File: config.mk
export PLATFORM = ihp-sg13g2
export DESIGN_NAME = freq_gate_ctrl
export DESIGN_NICKNAME = d
export VERILOG_FILES = /design/src/rtl/freq_gate_ctrl_pkg.sv /design/src/rtl/freq_gate_ctrl_gate_timer.sv /design/src/rtl/freq_gate_ctrl.sv
export SDC_FILE = /design/constraint.sdc
export NUM_CORES = 1
export LEC_CHECK = 0
export ABC_AREA = 1
export BUFFER_PORTS_ARGS = -buffer_cell sg13g2_buf_1
export CAP_MARGIN = 20
export CORE_MARGIN = 35
export CORE_UTILIZATION = 40
export DETAILED_ROUTE_END_ITERATION = 10
export PLACE_DENSITY = 0.56
export SLEW_MARGIN = 20
export SYNTH_ARGS = -nofsm -noshare
export SYNTH_HDL_FRONTEND = slang
export SYNTH_SLANG_ARGS = --single-unit
File: constraint.sdc
create_clock -name clkControl -period 1.7 [get_ports clkControl]
set_input_delay 0.34 -clock clkControl [delete_from_list [all_inputs] [get_ports clkControl]]
set_output_delay 0.34 -clock clkControl [all_outputs]
set_load 0.03 [all_outputs]
File: src/rtl/freq_gate_ctrl_pkg.sv
// Shared definitions for the frequency-meter gate sequencer: state encoding and
// the default range-select width.
package freq_gate_ctrl_pkg;

    localparam int MODE_W_DEFAULT = 2;

    typedef enum logic [2:0] {
        IDLE  = 3'd0,
        CLEAR = 3'd1,
        GATE  = 3'd2,
        LATCH = 3'd3,
        HOLD  = 3'd4
    } gateState_t;

    function automatic logic isBusy(input gateState_t s);
        return s != IDLE;
    endfunction

endpackage

File: src/rtl/freq_gate_ctrl_gate_timer.sv
// Loadable down-counter shared by the gate window and the continuous-mode hold gap.
// `last` flags the final cycle of an interval (count == 1).
module gate_timer #(
    parameter int CNT_W = 24
) (
    input  logic             clkControl,
    input  logic             rst,
    input  logic             load,
    input  logic [CNT_W-1:0] loadValue,
    input  logic             run,
    output logic             last
);

    logic [CNT_W-1:0] count;

    always_ff @(posedge clkControl) begin
        if (rst) begin
            count <= '0;
        end else if (load) begin
            count <= loadValue;
        end else if (run && (count != '0)) begin
            count <= count - CNT_W'(1);
        end
    end

    assign last = (count == CNT_W'(1));

endmodule

File: src/rtl/freq_gate_ctrl.sv
// Gate sequencer for the frequency meter: clear -> enable window -> latch, with
// per-range gate length, single-shot/continuous operation and abort on mode change.
module freq_gate_ctrl
    import freq_gate_ctrl_pkg::*;
#(
    parameter int MODE_W      = MODE_W_DEFAULT,
    parameter int CNT_W       = 24,
    parameter int GATE0       = 10,
    parameter int GATE1       = 100,
    parameter int GATE2       = 1000,
    parameter int GATE3       = 10000,
    parameter int HOLD_CYCLES = 4
) (
    input  logic              clkControl,
    input  logic              rst,
    input  logic [MODE_W-1:0] testMode,
    input  logic              modeControl,
    input  logic              start,
    output logic              enable,
    output logic              clear,
    output logic              latch,
    output logic              valid,
    output logic              busy,
    output logic [MODE_W-1:0] gateMode
);

    gateState_t        state;
    gateState_t        nextState;
    logic [MODE_W-1:0] oldMode;
    logic              oldModeControl;
    logic              modeChanged;
    logic [CNT_W-1:0]  gateLen;
    logic [CNT_W-1:0]  timerValue;
    logic              timerLoad;
    logic              timerRun;
    logic              timerLast;

    // Gate length follows the range captured at CLEAR, not the live input.
    always_comb begin
        gateLen = CNT_W'(GATE3);
        case (int'(oldMode))
            0:       gateLen = CNT_W'(GATE0);
            1:       gateLen = CNT_W'(GATE1);
            2:       gateLen = CNT_W'(GATE2);
            default: gateLen = CNT_W'(GATE3);
        endcase
    end

    assign timerLoad  = (state == CLEAR) || (state == LATCH);
    assign timerRun   = (state == GATE) || (state == HOLD);
    assign timerValue = (state == CLEAR) ? gateLen : CNT_W'(HOLD_CYCLES);

    gate_timer #(
        .CNT_W(CNT_W)
    ) uTimer (
        .clkControl(clkControl),
        .rst       (rst),
        .load      (timerLoad),
        .loadValue (timerValue),
        .run       (timerRun),
        .last      (timerLast)
    );

    assign modeChanged = (testMode != oldMode) || (modeControl != oldModeControl);

    always_comb begin
        nextState = state;
        case (state)
            IDLE:    if (modeControl || start) nextState = CLEAR;
            CLEAR:   nextState = GATE;
            GATE:    if (timerLast) nextState = LATCH;
            LATCH:   nextState = modeControl ? HOLD : IDLE;
            HOLD:    if (timerLast) nextState = CLEAR;
            default: nextState = IDLE;
        endcase
        // Abort overrides everything, including the final gate cycle.
        if ((state != IDLE) && modeChanged) begin
            nextState = modeControl ? CLEAR : IDLE;
        end
    end

    // Outputs are decoded from nextState so they are registered yet line up with the state.
    always_ff @(posedge clkControl) begin
        if (rst) begin
            state          <= IDLE;
            oldMode        <= '0;
            oldModeControl <= 1'b0;
            enable         <= 1'b0;
            clear          <= 1'b0;
            latch          <= 1'b0;
            valid          <= 1'b0;
            busy           <= 1'b0;
        end else begin
            state <= nextState;
            if (nextState == CLEAR) begin
                oldMode        <= testMode;
                oldModeControl <= modeControl;
            end
            enable <= (nextState == GATE);
            clear  <= (nextState == CLEAR);
            latch  <= (nextState == LATCH);
            valid  <= (nextState == LATCH);
            busy   <= isBusy(nextState);
        end
    end

    assign gateMode = oldMode;

endmodule

# Yosys cells after proc, flatten, opt, wreduce, memory -nomap -nowiden
# Index checks and enable logic that the tools add are counted.
# word_totals
regBits	34
in_bits	6
output_inout_bits	7
# classes
n_reduce_logical	12
addsub	1
eq_ne	12
mux	11
# ops
operator	count
2-to-1 mux 24 bit	3
one-hot mux 14 bit (3 select lines)	1
== test 24 x 1 -> 1 bit (second input constant)	1
nonzero test 24 bit	1
subtractor 24 x 1 -> 24 bit (second input constant)	1
2-to-1 mux 3 bit	5
one-hot mux 3 bit (5 select lines)	1
== test 3 x 2 -> 1 bit (second input constant)	4
== test 3 x 1 -> 1 bit (second input constant)	2
nonzero test 3 bit	2
logical OR 1 bit	4
== test 3 bit (second input constant)	1
logical NOT 3 bit	1
== test 2 x 1 -> 1 bit (second input constant)	1
== test 2 bit (second input constant)	1
logical AND 1 bit	2
logical NOT 2 bit	1
!= test 2 bit	1
nonzero test 2 bit	1
2-to-1 mux 1 bit	1
!= test 1 bit	1

# Longest topological paths before layout
# Gate-level depths: netlist of the first run.
# logic_depth
word_depth	5
depth_mapped	11

# Cells and area by module
# Synthesis of the first run repeated with hierarchy kept, for this count alone.
# hier_totals
hier_cells	325
hier_area_um2	4134.9
# modules_own_cells
module	seq_area_each_um2	cells_per_inst	n_inst	area_per_inst_um2
gate_timer	1175.7	246	1	3071.7
freq_gate_ctrl	489.9	79	1	1063.2

# Worst setup path after synthesis of the first run
# No wires, ideal clock.
# synth_path
path_kind	reg2reg
from	register uTimer.count[0]
to	register uTimer.count[7]
path_slack_ps	512
period_less_slack_ps	1188
arrival_time_ps	1063
required_time_ps	1575
stages_incl_launch_ff	10
path_buffers	1
cell_sequence	dfrbpq_1 nor2_2 inv_2 nor3_2 nand3_1 nand2_2 nand2_2 buf_4 o21ai_1 a21oi_1
# synth_via
elab_chain_cells	3
elab_cells_between_ends	6
classes_between	add/sub (1); mux (2); reduce/logical (3)
# synth_rtl
element	line	source
start, declared	freq_gate_ctrl_gate_timer.sv:14	logic [CNT_W-1:0] count;
start signal, assigned	freq_gate_ctrl_gate_timer.sv:20	count <= loadValue;
start signal, assigned	freq_gate_ctrl_gate_timer.sv:22	count <= count - CNT_W'(1);
subtractor 24 x 1 -> 24 bit / nonzero test 24 bit (equally long branches)	freq_gate_ctrl_gate_timer.sv:22, freq_gate_ctrl_gate_timer.sv:21	
2-to-1 mux 24 bit / logical AND 1 bit (equally long branches)	freq_gate_ctrl_gate_timer.sv:21	end else if (run && (count != '0)) begin
2-to-1 mux 24 bit / nonzero test 2 bit (equally long branches)	-	
# Parallel ways exist; a longest one is shown, timed or not. The select of a mux whose other input is x is not followed.
# A chain may end at the register's enable or synchronous reset.

# Final worst setup path of the first run
# layout_path
from	register uTimer.count[9]
to	register uTimer.count[2]
# layout_via
elab_chain_cells	3
# layout_rtl
element	line
nonzero test 24 bit	freq_gate_ctrl_gate_timer.sv:21
logical AND 1 bit	freq_gate_ctrl_gate_timer.sv:21
nonzero test 2 bit (no source line)	-
# Every way passes these cells.

==> out/summary.txt, run 1 <==
static leakage: 0.262 uW
DR WL Metal3: 2.68 mm
Synth top area share: 48.2%
RSZ-0062 raised after global routing: false
Max Buffers Root-to-Sink: 2
largest area contributor in the netlist: dfrbpq_1
skew final: 4.53 ps
syn avg cell area: 13.8 um2
# Taps: 0
Crit Path Max Fanout: 7
Setup crit end kind: flop
Die W: 163 um
setup tns final: 0 ps
most common cell in the netlist: nand2_1
port bufs: 12
Metal4 wire len: 102 um
CTS tree: built
first-pass GRT wire length: 9.45 mm
Starting Density: 42.9%
hold_buf cts: 0
Layout fillers: 511
Clock Sinks: 34
crit start category: flop
number of global-route vias before repair: 1686
Tcrit/Tclk final: 81.4%
outcome: completed
Root Driver: buf_4
drt pass-1 iters: 4
yosys synthesis warning count: 1
gp weighted congestion: 0.479
sequential cell area fraction in the yosys report: 48.2%
Die ar.: 0.0266 mm2
reg2reg setup slack: 320 ps
total grt overflow: 0
Distinct cells, synth: 24
Post-synth top cells: nand2_1 (48), nor2_1 (37), dfrbpq_1 (34)
Min-Delay Startpoint: uTimer.count[23]
peak supply drop: 3.96 mV
DR vias: 1635
Via density: 5.22
Avg WL per Cell: 18.1 um
FF+latch count, synth: 34
share of cells above drive strength 1: 6.39%
Worst-Margin Slew: 326 ps
R2R cell count: 10
worst hold stages: 1
critical path arrival: 1490 ps
core area: 0.00805 mm2
num rows: 23
clk slew on worst S/H paths: 40 ps
Min Hold Slack: 286 ps
fin crit period: 1380 ps
Routed Antenna Nets: 0
Detailed Route Iter0 Violations: 40
register area: 0.00167 mm2
cells after synthesis: 250
Die Ht: 163 um
HP Class: flop to flop
top routing layer used: Metal4
initial antenna violation count: 0
Post-synth top flop: dfrbpq_1
kind of critical path: flop to flop
area grow syn2layout: 14.6%
Clock Latency Late Sink: 230 ps
Hold Vio Cnt, Final: 0
Slew Limit Fails: 0
postcts setup bufs: 0
DP HPWL: 4.49 mm
hold endpoint: uTimer.count[23]
Ant. Diodes: 0
normalized max-slew margin: 87.0%
WP data required: 1810 ps
reg-to-reg critical path startpoint: uTimer.count[9]
largest net degree at the start of global routing: 9
Synth Cell Area: 0.00346 mm2
Pwr per Cell Area: 539 mW/mm2
CTS Buf Count: 9
Total Routing Usage GR: 3.16%
Max Fclk: 0.722 GHz
total I/O pin count: 13
footprint of the multi-input gates: 0.00158 mm2
fin nets: 315
RR Endpoint: uTimer.count[2]
final setup vio count: 0
pins over their fanout limit: 0
Max-Cap Viols: 0
post-CTS sizing: 0
DRC Markers: 0
Max H-tree Level: 3
wire length on Metal2: 2.90 mm
DRT Wirelength: 5.68 mm
ranking of synthesized cells by area: dfrbpq_1 (48%), nand2_1 (10%), a21oi_1 (8.1%)
-- metal layers --
layer	GRT usage, %	vias to the layer above
Metal1	-	923
Metal2	7.28	696
Metal3	5.52	16
Metal4	0	0
Metal5	0	-
-- cell type report --
cell class              instances  share of cell area (%)
repair buffers                 20                    3.71
flip-flops and latches         34                    42.0
inverters                      28                    3.98
clock inverters                 6                   0.824
tie cells                      34                    6.23
clock buffers                   9                    3.30
multi-input cells             182                    39.9
-- critical path, stage by stage, from the launching register on --
cell and delay, ps:
dfrbpq_1 200, nor2_1 100, nand2_1 80, nor2_1 150, nand3_1 130, nand2_2 110, nand2_2 120, buf_1 130
buf_2 110, o21ai_1 90, a21oi_1 40
-- where the power goes --
| part | total (uW) | switching, uW | internal [uW] |
|---|---|---|---|
| clock | 400 | 196 | 204 |
| combinational | 490 | 314 | 176 |
| sequential | 1250 | 48.3 | 1200 |
-- layout by cell type, fill, tap and decap left out, drive strengths merged, types with 3 or more instances in the layout --
master | netlist | layout
buf | 5 | 29
nor2 | 41 | 41
inv | 28 | 34
a22oi | 3 | 3
nand2b | 7 | 7
nand3b | 3 | 3
xnor2 | 7 | 7
o21ai | 13 | 13
nor3 | 5 | 5
nor2b | 6 | 6
dfrbpq | 34 | 34
a21oi | 31 | 31
tiehi | 1 | 34
nand2 | 50 | 50
nand3 | 11 | 11
-- flip-flops by register name, summed over array words and instances, names as in the netlist --
name and flops:
gateMode 2, state 3, uTimer.count 24, enable 1, valid 1, clear 1, busy 1, oldModeControl 1
-- cells by family after synthesis --
group	share of synthesized area, %
flip-flops	48.2
other	0.210
XOR/XNOR	3.36
buffers and inverters	5.83
AND/OR/NAND/NOR	29.9
AO/OA/AOI/OAI	12.5
-- worst max-delay path by stage --
stage                  endpoint  cells after the start             from  slack (ps)
2_1_floorplan   uTimer.count[7]                      9  uTimer.count[0]         510
3_3_place_gp             enable                      7      modeControl         340
3_5_place_dp   uTimer.count[21]                      9  uTimer.count[1]         350
4_1_cts         uTimer.count[7]                     10  uTimer.count[9]         330
5_1_grt         uTimer.count[7]                     10  uTimer.count[9]         180
6_report        uTimer.count[2]                     10  uTimer.count[9]         320
-- stage by stage --
step / area, um2 / std cells / total power (uW) / util, % / setup WS (ps)
after detailed placement: 3800 / 298 / 1750 / 47.2 / 348
after global routing: 3960 / 313 / 2260 / 49.2 / 183
after floorplan: 3700 / 283 / 1630 / - / 512
after CTS: 3960 / 313 / 2160 / 49.2 / 327
final: 3960 / 313 / 2140 / 49.2 / 315
after global placement: 3800 / 298 / 1760 / 47.2 / 341
No activity file was read; power rests on OpenSTA's default activity.
==> run 2: changes to the inputs <==
PLACE_DENSITY = 0.58   (was 0.56)
clock period = 1.2 ns   (was 1.7 ns; I/O delays follow)
==> out/summary.txt, run 2 (same netlist as run 1, synthesis figures left out) <==
total grt overflow: 0 (unchanged)
largest net degree at the start of global routing: 9 (unchanged)
Max-Cap Viols: 0 (unchanged)
total I/O pin count: 13 (unchanged)
DR vias: 1801 (+10%)
Layout Cells excl Fill: 360 (+15%)
Comb power frac: 28.1% (+5.2 points)
Ant. Diodes: 0 (unchanged)
most common cell after layout, fill and taps aside: buf_1
num rows: 23 (unchanged)
Sw Pwr: 862 uW (+54%)
critical path arrival: 1300 ps (-190 ps)
WP data required: 1310 ps (-500 ps)
Starting Density: 42.9% (unchanged)
Crit Path Max Fanout: 5 (-2)
initial antenna violation count: 0 (unchanged)
Hold Vio Cnt, Final: 0 (unchanged)
Setup crit end kind: flop
clk slew on worst S/H paths: 40 ps (about the same)
Pwr per Cell Area: 725 mW/mm2 (+34%)
fin nets: 362 (+15%)
CTS tree: built
Routed Antenna Nets: 0 (unchanged)
Clock Latency Late Sink: 230 ps (about the same)
fin crit period: 1190 ps (-192 ps)
Detailed Route Iter0 Violations: 109 (+170%)
Metal2 Track Usage GR: 8.17% (+0.89 points)
core area: 0.00805 mm2 (unchanged)
DP Cell Count: 340 (+14%)
crit path cell chain: nor2_2, nand2_2, nor3_2, nand3_1, nand2_2, nand2_2, buf_1, o21ai_1, a21oi_1
Die ar.: 0.0266 mm2 (unchanged)
Avg WL per Cell: 17.3 um (-4.5%)
Sw Ratio: 26.7% (+0.53 points)
peak supply drop: 5.07 mV (+28%)
number of global-route vias before repair: 1740 (+3.2%)
final setup vio count: 0 (unchanged)
Tcrit/Tclk final: 99.4% (+18 points)
Metal3 Track Usage GR: 5.71% (+0.20 points)
# Taps: 0 (unchanged)
outcome: completed
skew final: 4.77 ps (+0.237 ps)
max FFs per register: 24 (unchanged)
pre-CTS setup slack: -35.8 ps (-384 ps)
Int Pwr: 2370 uW (+50%)
GRT Max-Usage Layer: Metal2
GR Util Metal4: 0% (unchanged)
DRC Markers: 0 (unchanged)
DRT Wirelength: 6.24 mm (+9.9%)
static leakage: 0.238 uW (-9.1%)
Die W: 163 um (unchanged)
Die Ht: 163 um (unchanged)
CP max-delay cell: dfrbpq_2
Crit path largest cell delay: 200 ps (about the same)
pins over their fanout limit: 0 (unchanged)
Max H-tree Level: 3 (unchanged)
fin worst setup slack: 7.73 ps (-308 ps)
Top reg by flops: uTimer.count
Seq pwr share: 54.2% (-4.1 points)
Root Driver: buf_4
first-pass GRT wire length: 10.0 mm (+6.1%)
area grow syn2layout: 28.9%
normalized max-slew margin: 88.5% (+1.5 points)
DP HPWL: 5.01 mm (+12%)
gp weighted congestion: 0.473 (-1.2%)
drt pass-1 iters: 4 (unchanged)
share of cells above drive strength 1: 15.6% (+9.2 points)
Clock power frac: 17.7% (-1.0 points)
port bufs: 12 (unchanged)
Min Hold Slack: 227 ps (-58.7 ps)
HP Class: input port to flop
Clock Sinks: 34 (unchanged)
Slew Limit Fails: 0 (unchanged)
crit start category: flop
Worst-Margin Slew: 289 ps (-37.3 ps)
Total Routing Usage GR: 3.41% (+0.25 points)
most frequent cells in the layout: buf_1 (58), nand2_1 (43), tiehi (34), inv_1 (31)
Via density: 5.00 (-4.2%)
RSZ-0062 raised after global routing: true
kind of critical path: flop to flop
Top cell by count, worst path: nand2_2
CTS Buf Count: 9 (unchanged)
hold_buf cts: 0 (unchanged)
Max Buffers Root-to-Sink: 2 (unchanged)
Max Fclk: 0.839 GHz (+16%)
-- run 2: area by class of cell --
type / instances / area [um2]
Tie cell: 34 / 247
Clock buffer: 9 / 131
Multi-Input combinational cell: 182 / 1670
Inverter: 28 / 161
Clock inverter: 6 / 32.7
Timing Repair Buffer: 67 / 532
Fill cell: 490 / 3600
Sequential cell: 34 / 1680
-- run 2: per-layer routing --
layer	up-vias	wire length (um)	part of all wire, %
Metal5	-	0	0
Metal1	1012	-	-
Metal4	0	131	2.1
Metal2	758	3380	54
Metal3	31	2730	44
-- run 2: what timing repair did --
action,4_1_cts,5_1_grt
pin swaps,4,11
setup buffers,1,4
hold endpoints to repair,0,0
gates resized for setup,7,31
setup endpoints to repair,21,32
-- run 2: metrics by stage --
step	power, uW	util [%]	TNS [ps]	cell area [um2]
after floorplan	2310	-	0	3700
after detailed placement	2580	51.0	-151	4110
after global routing	3420	55.3	-874	4450
final	3230	55.3	0	4450
after global placement	2580	51.0	-135	4110
after CTS	3190	53.5	0	4310
-- run 2: path summary, 6_finish.rpt --
path	cells after the start	from	slack (ps)	to
worst max-delay path	9	uTimer.count[7]	8	uTimer.count[8]
worst min-delay path	2	rst	230	uTimer.count[4]
worst max register to register	9	uTimer.count[7]	8	uTimer.count[8]
worst min register to register	1	uTimer.count[23]	290	uTimer.count[23]
-- run 2: critical path: cells and delay by family, from the launching register on --
kind	cells	cell delay (ps)
buffers and inverters	1	130
AOI/OAI and AO/OA	2	140
DFF	1	200
and+or+nand+nor	6	610
-- run 2: power groups by stage --
stage / sequential, uW / clock (uW) / combinational (uW)
5_1_grt: 1760 / 645 / 1010
6_report: 1750 / 572 / 909
4_1_cts: 1740 / 596 / 853
3_5_place_dp: 1760 / 0 / 824
3_3_place_gp: 1760 / 0 / 824
2_1_floorplan: 1800 / 0 / 514
==> run 3: changes to the inputs <==
PLACE_DENSITY = 0.69   (was 0.58)
SLEW_MARGIN = default   (was 20)
==> out/summary.txt, run 3 (same netlist as run 1, synthesis figures left out) <==
Ant. Diodes: 0 (unchanged)
normalized max-slew margin: 88.4% (about the same)
crit start category: flop
final setup vio count: 0 (unchanged)
Max H-tree Level: 3 (unchanged)
fin nets: 373 (+3.0%)
Routed Antenna Nets: 0 (unchanged)
port bufs: 12 (unchanged)
Metal4 wire len: 222 um (+69%)
fin worst setup slack: 11.6 ps (+3.86 ps)
most common cell after layout, fill and taps aside: buf_1
Clock Sinks: 34 (unchanged)
Max-Cap Viols: 0 (unchanged)
worst hold stages: 2 (unchanged)
number of global-route vias before repair: 1809 (+4.0%)
critical path arrival: 1280 ps (-20 ps)
DP HPWL: 4.84 mm (-3.3%)
Crit Path Max Fanout: 3 (-2)
hold endpoint: uTimer.count[10]
DR vias: 1874 (+4.1%)
Layout Cells excl Fill: 371 (+3.1%)
wire length on Metal2: 3.57 mm (+5.7%)
first-pass GRT wire length: 10.1 mm (+0.43%)
Worst-Margin Slew: 291 ps (+1.47 ps)
Slew Limit Fails: 0 (unchanged)
Die ar.: 0.0266 mm2 (unchanged)
Buf/Inv on CP: 2 (+1)
Setup crit end kind: flop
CP delay by family, top: simple AND/OR/NAND/NOR gates
Util after Layout: 56.3% (+0.99 points)
footprint of the multi-input gates: 0.00169 mm2 (+1.1%)
HP Class: input port to flop
DRT Wirelength: 6.47 mm (+3.7%)
register area: 0.00168 mm2 (+0.22%)
DRC Markers: 0 (unchanged)
kind of critical path: flop to flop
total grt overflow: 0 (unchanged)
Min-Delay Startpoint: rst
Max Buffers Root-to-Sink: 2 (unchanged)
Die W: 163 um (unchanged)
clk slew on worst S/H paths: 40 ps (about the same)
fin crit period: 1190 ps (-3.86 ps)
RR Endpoint: uTimer.count[22]
pins over their fanout limit: 0 (unchanged)
Top reg by flops: uTimer.count
peak supply drop: 7.85 mV (+55%)
core area: 0.00805 mm2 (unchanged)
RSZ-0062 raised after global routing: true
area grow syn2layout: 31.2%
Clock Latency Late Sink: 220 ps (about the same)
CTS tree: built
share of cells above drive strength 1: 17.8% (+2.2 points)
# Taps: 0 (unchanged)
Avg WL per Cell: 17.4 um (+0.58%)
WP data required: 1290 ps (-20 ps)
skew final: 6.75 ps (+1.98 ps)
num rows: 23 (unchanged)
DR WL Metal3: 2.64 mm (-3.2%)
Crit path largest cell delay: 200 ps (about the same)
gp weighted congestion: 0.473 (about the same)
total I/O pin count: 13 (unchanged)
most frequent cells in the layout: buf_1 (68), nand2_1 (39), tiehi (34), inv_1 (29)
Max Fclk: 0.841 GHz (+0.32%)
max FFs per register: 24 (unchanged)
reg2reg setup slack: 10 ps (about the same)
Total Routing Usage GR: 3.36% (-0.045 points)
R2R cell count: 10 (+1)
Tcrit/Tclk final: 99.0% (-0.32 points)
Top cell by count, worst path: nor2_2
pre-CTS setup slack: -56.8 ps (-21.0 ps)
Layout fillers: 474 (-3.3%)
initial antenna violation count: 0 (unchanged)
static leakage: 0.235 uW (-1.1%)
crit path cell chain: nor2_2, nand2_2, nor2_2, buf_2, nand4_1, buf_1, nor2b_1, nand2_1, xnor2_1, nor2_1
critical path depth: 10 (+1)
Hold Vio Cnt, Final: 0 (unchanged)
Via density: 5.05 (+0.97%)
Pwr per Cell Area: 721 mW/mm2 (-0.66%)
Root Driver: buf_4
CP max-delay cell: dfrbpq_2
Starting Density: 42.9% (unchanged)
CTS Buf Count: 9 (unchanged)
drt pass-1 iters: 4 (unchanged)
largest net degree at the start of global routing: 9 (unchanged)
Die Ht: 163 um (unchanged)
DP Cell Count: 343 (+0.88%)
Detailed Route Iter0 Violations: 94 (-14%)
reg-to-reg critical path startpoint: uTimer.count[12]
outcome: completed
run 3: worst reg2reg max path, delay by kind of cell, from the launching register on:
| family | cells | stage delay (ps) |
|---|---|---|
| buffers and inverters | 2 | 190 |
| XOR/XNOR | 1 | 120 |
| flip-flops | 1 | 200 |
| AND/OR/NAND/NOR | 7 | 540 |
run 3: cell type report:
type                    instances  share of cell area (%)
multi-input cells             182                    37.3
repair buffers                 78                    13.0
clock inverters                 6                   0.720
clock buffers                   9                    2.88
inverters                      28                    3.56
tie cells                      34                    5.44
flip-flops and latches         34                    37.1
run 3: worst max path at each step:
| stage | slack, ps | startpoint | endpoint |
|---|---|---|---|
| after floorplan | 10 | uTimer.count[0] | uTimer.count[7] |
| after global placement | -10 | uTimer.count[9] | gateMode[0] |
| after detailed placement | -60 | uTimer.count[9] | gateMode[0] |
| after CTS | -5 | uTimer.count[2] | uTimer.count[5] |
| after global routing | -100 | uTimer.count[10] | uTimer.count[22] |
| final | 10 | uTimer.count[12] | uTimer.count[22] |
run 3: power by group:
group	switching (uW)	internal (uW)
combinational	552	392
clock	281	290
sequential	48.2	1700
run 3: what timing repair did:
| action | CTS | global route |
|---|---|---|
| pin swaps | 5 | 18 |
| setup buffers | 4 | 12 |
| resized for setup | 10 | 33 |
| endpoints found under the setup margin | 11 | 30 |
| hold buffers | 0 | 0 |
run 3: metal layers:
metal   global-route usage, %  share of wire, %  up-vias
Metal5                      0              0.53        -
Metal4                      0               3.4        5
Metal3                   5.44                41       38
Metal2                   8.32                55      799
Metal1                      -                 -     1032
run 3: stage by stage:
stage | hold slack [ps] | cell area [um2] | total power (uW) | setup TNS (ps)
2_1_floorplan | 264 | 3700 | 2310 | 0
3_3_place_gp | 279 | 4140 | 2580 | -23.8
3_5_place_dp | 277 | 4140 | 2600 | -122
4_1_cts | 262 | 4370 | 3220 | -9.33
5_1_grt | 277 | 4530 | 3450 | -967
6_report | 274 | 4530 | 3270 | 0
